==> src/rtl/reset_sequencer.sv <==
`default_nettype none
// ============================================================================
//  Module   : reset_sequencer
//  Purpose  : Board reset sequencer. Holds every channel in reset while the
//             clock manager is unlocked or the pushbutton is pressed. Releases
//             channels one at a time after a hold period. Once running, it
//             gives each channel its own software-reset pulse.
//  Revision : 1.0 - initial release
// ============================================================================
module reset_sequencer #(
  parameter int N_CH            = 4,
  parameter int HOLD_CYCLES     = 16,
  parameter int STAGE_GAP       = 8,
  parameter int DEBOUNCE_CYCLES = 100000
) (
  input  logic            clk_i,
  input  logic            rst_n_i,
  input  logic            btn_n_i,
  input  logic            locked_i,
  input  logic [N_CH-1:0] sw_rst_i,
  output logic [N_CH-1:0] reset_o,
  output logic            ready_o,
  output logic [1:0]      state_o
);

  localparam int c_HOLD_W  = $clog2(HOLD_CYCLES + 1);
  localparam int c_SEQ_MAX = (N_CH - 1) * STAGE_GAP;
  localparam int c_SEQ_W   = (c_SEQ_MAX > 0) ? $clog2(c_SEQ_MAX + 1) : 1;
  localparam int c_DB_W    = $clog2(DEBOUNCE_CYCLES + 1);

  localparam logic [c_HOLD_W-1:0] c_HOLD_LAST = c_HOLD_W'(HOLD_CYCLES - 1);
  localparam logic [c_HOLD_W-1:0] c_HOLD_FULL = c_HOLD_W'(HOLD_CYCLES);
  localparam logic [c_HOLD_W-1:0] c_HOLD_ONE  = c_HOLD_W'(1);
  localparam logic [c_SEQ_W-1:0]  c_SEQ_LAST  = c_SEQ_W'(c_SEQ_MAX);
  localparam logic [c_SEQ_W-1:0]  c_SEQ_ONE   = c_SEQ_W'(1);
  localparam logic [c_DB_W-1:0]   c_DB_LAST   = c_DB_W'(DEBOUNCE_CYCLES - 1);
  localparam logic [c_DB_W-1:0]   c_DB_ONE    = c_DB_W'(1);

  typedef enum logic [1:0] {
    ST_ASSERT = 2'd0,
    ST_HOLD   = 2'd1,
    ST_SEQ    = 2'd2,
    ST_RUN    = 2'd3
  } state_t;

  logic [1:0]          r_lock_sync;
  logic [1:0]          r_btn_sync;
  logic                r_pressed;
  logic [c_DB_W-1:0]   r_db_cnt;
  state_t              r_state;
  state_t              w_state_nxt;
  logic [c_HOLD_W-1:0] r_hold_cnt;
  logic [c_HOLD_W-1:0] w_hold_nxt;
  logic [c_SEQ_W-1:0]  r_seq_cnt;
  logic [c_SEQ_W-1:0]  w_seq_nxt;
  logic [N_CH-1:0]     r_reset;
  logic [N_CH-1:0]     w_reset_nxt;
  logic [c_HOLD_W-1:0] r_sw_cnt [N_CH];
  logic [c_HOLD_W-1:0] w_sw_nxt [N_CH];
  logic                w_lock_s;
  logic                w_btn_s;
  logic                w_fault;

  assign w_lock_s = r_lock_sync[1];
  assign w_btn_s  = r_btn_sync[1];
  assign w_fault  = !w_lock_s || r_pressed;

  // Two-flop synchronisers; reset leaves lock absent and the button released.
  always_ff @(posedge clk_i) begin
    if (!rst_n_i) begin
      r_lock_sync <= 2'b00;
      r_btn_sync  <= 2'b11;
    end else begin
      r_lock_sync <= {r_lock_sync[0], locked_i};
      r_btn_sync  <= {r_btn_sync[0], btn_n_i};
    end
  end

  // Debounce: count consecutive samples that disagree with the current state.
  // A sample that agrees with the current state clears the count.
  always_ff @(posedge clk_i) begin
    if (!rst_n_i) begin
      r_pressed <= 1'b0;
      r_db_cnt  <= '0;
    end else if (w_btn_s == r_pressed) begin
      // btn_s is active low, so btn_s equal to pressed means the sample disagrees.
      if (r_db_cnt >= c_DB_LAST) begin
        r_pressed <= !r_pressed;
        r_db_cnt  <= '0;
      end else begin
        r_db_cnt  <= r_db_cnt + c_DB_ONE;
      end
    end else begin
      r_db_cnt <= '0;
    end
  end

  // Sequencer state, counters and registered resets.
  always_ff @(posedge clk_i) begin
    if (!rst_n_i) begin
      r_state    <= ST_ASSERT;
      r_hold_cnt <= '0;
      r_seq_cnt  <= '0;
      r_reset    <= '1;
      r_sw_cnt   <= '{default: '0};
    end else begin
      r_state    <= w_state_nxt;
      r_hold_cnt <= w_hold_nxt;
      r_seq_cnt  <= w_seq_nxt;
      r_reset    <= w_reset_nxt;
      r_sw_cnt   <= w_sw_nxt;
    end
  end

  // Next state and next resets. Software counters default to zero, so any
  // exit from RUN cancels their pulses.
  always_comb begin
    w_state_nxt = r_state;
    w_hold_nxt  = r_hold_cnt;
    w_seq_nxt   = r_seq_cnt;
    w_reset_nxt = r_reset;
    for (int k = 0; k < N_CH; k++) begin
      w_sw_nxt[k] = '0;
    end

    if (w_fault) begin
      w_state_nxt = ST_ASSERT;
      w_reset_nxt = '1;
      w_hold_nxt  = '0;
      w_seq_nxt   = '0;
    end else begin
      case (r_state)
        ST_ASSERT: begin
          w_state_nxt = ST_HOLD;
          w_reset_nxt = '1;
          w_hold_nxt  = '0;
        end
        ST_HOLD: begin
          w_reset_nxt = '1;
          if (r_hold_cnt >= c_HOLD_LAST) begin
            // Channel 0 releases at the first SEQ cycle itself.
            w_state_nxt    = ST_SEQ;
            w_seq_nxt      = '0;
            w_reset_nxt[0] = 1'b0;
          end else begin
            w_hold_nxt = r_hold_cnt + c_HOLD_ONE;
          end
        end
        ST_SEQ: begin
          if (!r_reset[N_CH-1]) begin
            w_state_nxt = ST_RUN;
          end else begin
            if (r_seq_cnt != c_SEQ_LAST) begin
              w_seq_nxt = r_seq_cnt + c_SEQ_ONE;
            end
            // Look one SEQ cycle ahead because the resets are registered.
            for (int k = 0; k < N_CH; k++) begin
              if (int'(r_seq_cnt) + 1 >= k * STAGE_GAP) begin
                w_reset_nxt[k] = 1'b0;
              end
            end
          end
        end
        ST_RUN: begin
          for (int k = 0; k < N_CH; k++) begin
            if (sw_rst_i[k]) begin
              w_sw_nxt[k]    = c_HOLD_FULL;
              w_reset_nxt[k] = 1'b1;
            end else if (r_sw_cnt[k] != '0) begin
              w_sw_nxt[k]    = r_sw_cnt[k] - c_HOLD_ONE;
              w_reset_nxt[k] = (r_sw_cnt[k] != c_HOLD_ONE);
            end else begin
              w_reset_nxt[k] = 1'b0;
            end
          end
        end
        default: begin
          w_state_nxt = ST_ASSERT;
          w_reset_nxt = '1;
        end
      endcase
    end
  end

  // In RUN a channel's reset is high only during its software pulse.
  assign ready_o = (r_state == ST_RUN) && (r_reset == '0);
  assign reset_o = r_reset;
  assign state_o = r_state;

endmodule
`default_nettype wire
==> config.mk <==
export PLATFORM = ihp-sg13g2
export DESIGN_NAME = reset_sequencer
export DESIGN_NICKNAME = d
export VERILOG_FILES = /design/src/rtl/reset_sequencer.sv
export SDC_FILE = /design/constraint.sdc
export NUM_CORES = 1
export LEC_CHECK = 0
export ABC_AREA = 1
export BUFFER_PORTS_ARGS = -buffer_cell sg13g2_buf_2
export CORE_MARGIN = 30
export CORE_UTILIZATION = 45
export CTS_BUF_LIST = sg13g2_buf_8
export DETAILED_ROUTE_END_ITERATION = 10
export GPL_TIMING_DRIVEN = 0
export HOLD_SLACK_MARGIN = 0.02
export PLACE_DENSITY = 0.78
export SKIP_LAST_GASP = 1
export SYNTH_ARGS = -nofsm -noshare
export SYNTH_HDL_FRONTEND = slang
export SYNTH_SLANG_ARGS = --single-unit
==> constraint.sdc <==
create_clock -name clk_i -period 1.45 [get_ports clk_i]
set_clock_uncertainty 0.15 [all_clocks]
set_input_delay 0.29 -clock clk_i [delete_from_list [all_inputs] [get_ports clk_i]]
set_output_delay 0.29 -clock clk_i [all_outputs]
set_load 0.02 [all_outputs]
==> results.json <==
{
  "cts_tree": "built",
  "total_power_mw": 3.52,
  "critPathKind": "flip-flop to flip-flop",
  "clockBufferDepth": 2,
  "dieArea_sq_um": 26800,
  "clock_latency_ns": 0.22,
  "final_cell_mix": "58 x tiehi, 55 x dfrbpq_1, 49 x inv_1, 45 x nor2_1, 29 x a21oi_1",
  "place_congestion": 0.502,
  "drive_gt1_share_pct": 13.7,
  "switching_share_pct": 14.1,
  "drt_drc_violations_left": 0,
  "cap_violations": 0,
  "avgViaCountPerCell": 5.15,
  "post-dp-hpwl_um": 5310,
  "cts_buffers": 17,
  "worstPathMaxFanout": 4,
  "routed_wl_um": 7410,
  "drt-initial-drc-count": 85,
  "cp_slowest_cell": "dfrbpq_2",
  "crit_top_cell": "nor3_2",
  "failed_checks": "max-fanout violations",
  "wire_per_inst_um": 17.9,
  "antenna_found_initial": 0,
  "n_tap_cell": 0,
  "finalMaxSlewViolations": 0,
  "io_pins": 15,
  "die_x_um": 164,
  "ant_nets": 0,
  "yosysWarningCount": 1,
  "coreArea_sq_um": 10500,
  "max_stage_delay_ns": 0.19,
  "cts.sinks": 58,
  "grt_max_degree": 17,
  "drv_fanout": 1,
  "die_y_um": 164,
  "n_antenna_cell": 0,
  "vdd_drop_max_mv": 5.07,
  "final_common_cell": "tiehi",
  "max_slew_margin_pct": 91.8,
  "outcome": "finished with violations",
  "synth_seq_area_share_pct": 58.9,
  "rows": 27,
  "p_switching_uw": 496,
  "syn_inst": 301,
  "muxShareOfSynthArea_pct": 0,
  "setup_violations": 0,
  "fmax_mhz": 692,
  "seq_power_share_pct": 61.2,
  "synth_comb_area_leader": "simple AND/OR/NAND/NOR gates",
  "p_per_area_nw_per_um2": 581,
  "port_buffers": 14,
  "tightestPinTransition_ns": 0.206,
  "power.share.combinational_pct": 1.2,
  "syn_avg_cell_area_sq_um": 16.0,
  "p_leak_nw": 312,
  "grt_pass1_wl_um": 12000,
  "fin_crit_sh_pct": 99.7,
  "grt_pass1_vias": 2141,
  "hp-class": "primary input to flip-flop",
  "areaGrowthSynthToFinish_pct": 25.6,
  "synth_xor_area_share_pct": 1.80,
  "required_ns": 1.40,
  "grt_util_all_layers_pct": 4.02,
  "whs_ns": 0.0651,
  "synth_compound_area_share_pct": 10.2,
  "grt_setup_unrepaired": "yes",
  "crit_chain": "nand2_2 > nor3_2 > nand4_1 > nor3_2 > nand3_1 > nor3_2 > buf_1 > xnor2_1 > nor2_1",
  "via_count": 2137,
  "clkTransAtPathRegs_ns": 0.03,
  "h-tree-depth": 4,
  "worstSetupEndpointType": "flip-flop",
  "synth_cell_type_count": 23,
  "grt-ovfl-total": 0,
  "final_nets": 419,
  "start_util_pct": 45.8,
  "period_needed_ns": 1.45,
  "syn_area_sq_um": 4830,
  "start_kind": "flip-flop",
  "yosys.area_share.simple_pct": 23.2,
  "firstDrtPassIters": 4,
  "clkPwrFrac_pct": 37.6,
  "final_hold_viol_count": 0,
  "cts_root_buf": "buf_8",
  "setup_tns_ns": 0,
  "fill_cells": 558,
  "ys_seq_elements": 58,
  "p_int_mw": 3.03,
  "cp.arrival_ns": 1.39
}
==> layout make-up <==
cell class	count	area [sq um]	area share (%)
multi-input combinational	191	1740	28.8
timing repair buffer	34	305	5.03
tie	58	421	6.94
clock inverter	6	32.7	0.539
clock buffer	17	401	6.61
buffer	2	30.8	0.509
inverter	49	281	4.64
sequential	58	2850	47.0
==> critical path, delay by kind of cell, from the launching register on <==
| family | cells | cell delay (ns) |
|---|---|---|
| simple gates | 7 | 0.81 |
| xor+xnor | 1 | 0.07 |
| buf+inv | 1 | 0.12 |
| flops | 1 | 0.19 |
==> final timing paths <==
| path | startpoint | to | slack, ns | depth (start not counted) |
|---|---|---|---|---|
| hold / removal | locked_i | r_lock_sync[0] | 0.07 | 3 |
| hold reg to reg | r_lock_sync[0] | r_lock_sync[1] | 0.11 | 2 |
| setup / recovery | r_db_cnt[0] | r_db_cnt[14] | 0.004 | 9 |
| setup reg to reg | r_db_cnt[0] | r_db_cnt[14] | 0.004 | 9 |
==> flip-flops by register name, indices dropped and copies added (netlist names), 2 cells and up <==
signal / flops
r_db_cnt: 17
reset_o: 4
r_lock_sync: 2
r_seq_cnt: 5
state_o: 2
r_hold_cnt: 5
r_sw_cnt: 20
r_btn_sync: 2
==> routing by layer <==
layer	routed length, um	vias to the layer above	global-route usage [%]
Metal1	-	1194	-
Metal2	4230	897	10.2
Metal3	2960	46	6.09
Metal4	224	0	0.238
Metal5	0	-	0
==> power groups by stage <==
| stage | clock network (mW) | logic, mW | registers, mW |
|---|---|---|---|
| 4_1_cts | 1.35 | 0.0384 | 2.16 |
| 5_1_grt | 1.42 | 0.0506 | 2.15 |
| 3_3_place_gp | 0 | 0.0358 | 2.17 |
| 2_1_floorplan | 0 | 0.0244 | 2.17 |
| 3_5_place_dp | 0 | 0.0369 | 2.17 |
| 6_report | 1.32 | 0.0432 | 2.16 |
==> per-stage QoR <==
step,setup slack [ns],area [sq um],utilization [%],cells
6_report,0.00402,6060,57.6,415
5_1_grt,-0.0818,6060,57.6,415
4_1_cts,-0.0278,5950,56.5,407
3_5_place_dp,-0.287,5380,51.1,374
3_3_place_gp,-0.184,5370,51.0,372
2_1_floorplan,0.00372,5240,-,358
==> synth_stat cells <==
master	instances	area, sq um
nand4_1	2	21.8
nor2_1	48	348
nand3_1	16	145
nand2_2	1	10.9
nor2_2	1	10.9
nor4_1	6	65.3
or2_1	2	18.1
xor2_1	3	43.5
tiehi	1	7.26
nand2b_1	6	54.4
nor3_2	3	49.0
xnor2_1	3	43.5
inv_1	49	267
o21ai_1	13	118
buf_1	2	14.5
a21o_1	5	63.5
dfrbpq_1	58	2840
a21oi_1	31	281
nor3_1	17	154
a221oi_1	2	29.0
nand2_1	30	218
nand3b_1	1	12.7
nor2b_1	1	9.07
==> cell families (layout without fill, tap and decap cells) <==
family,after synthesis,count (layout)
and+or+nand+nor,134,134
DFF,58,58
AOI/OAI and AO/OA,51,51
buffers and inverters,51,108
xor gates and xnor gates,6,6
other,1,58
==> what timing repair did <==
action | 4_1_cts | 5_1_grt
gates resized for setup | 15 | 12
setup buffers | 10 | 8
setup endpoints to repair | 17 | 21
hold buffers | 0 | 0
pin swaps | 12 | 13
Power figures use the tool's default switching activity.
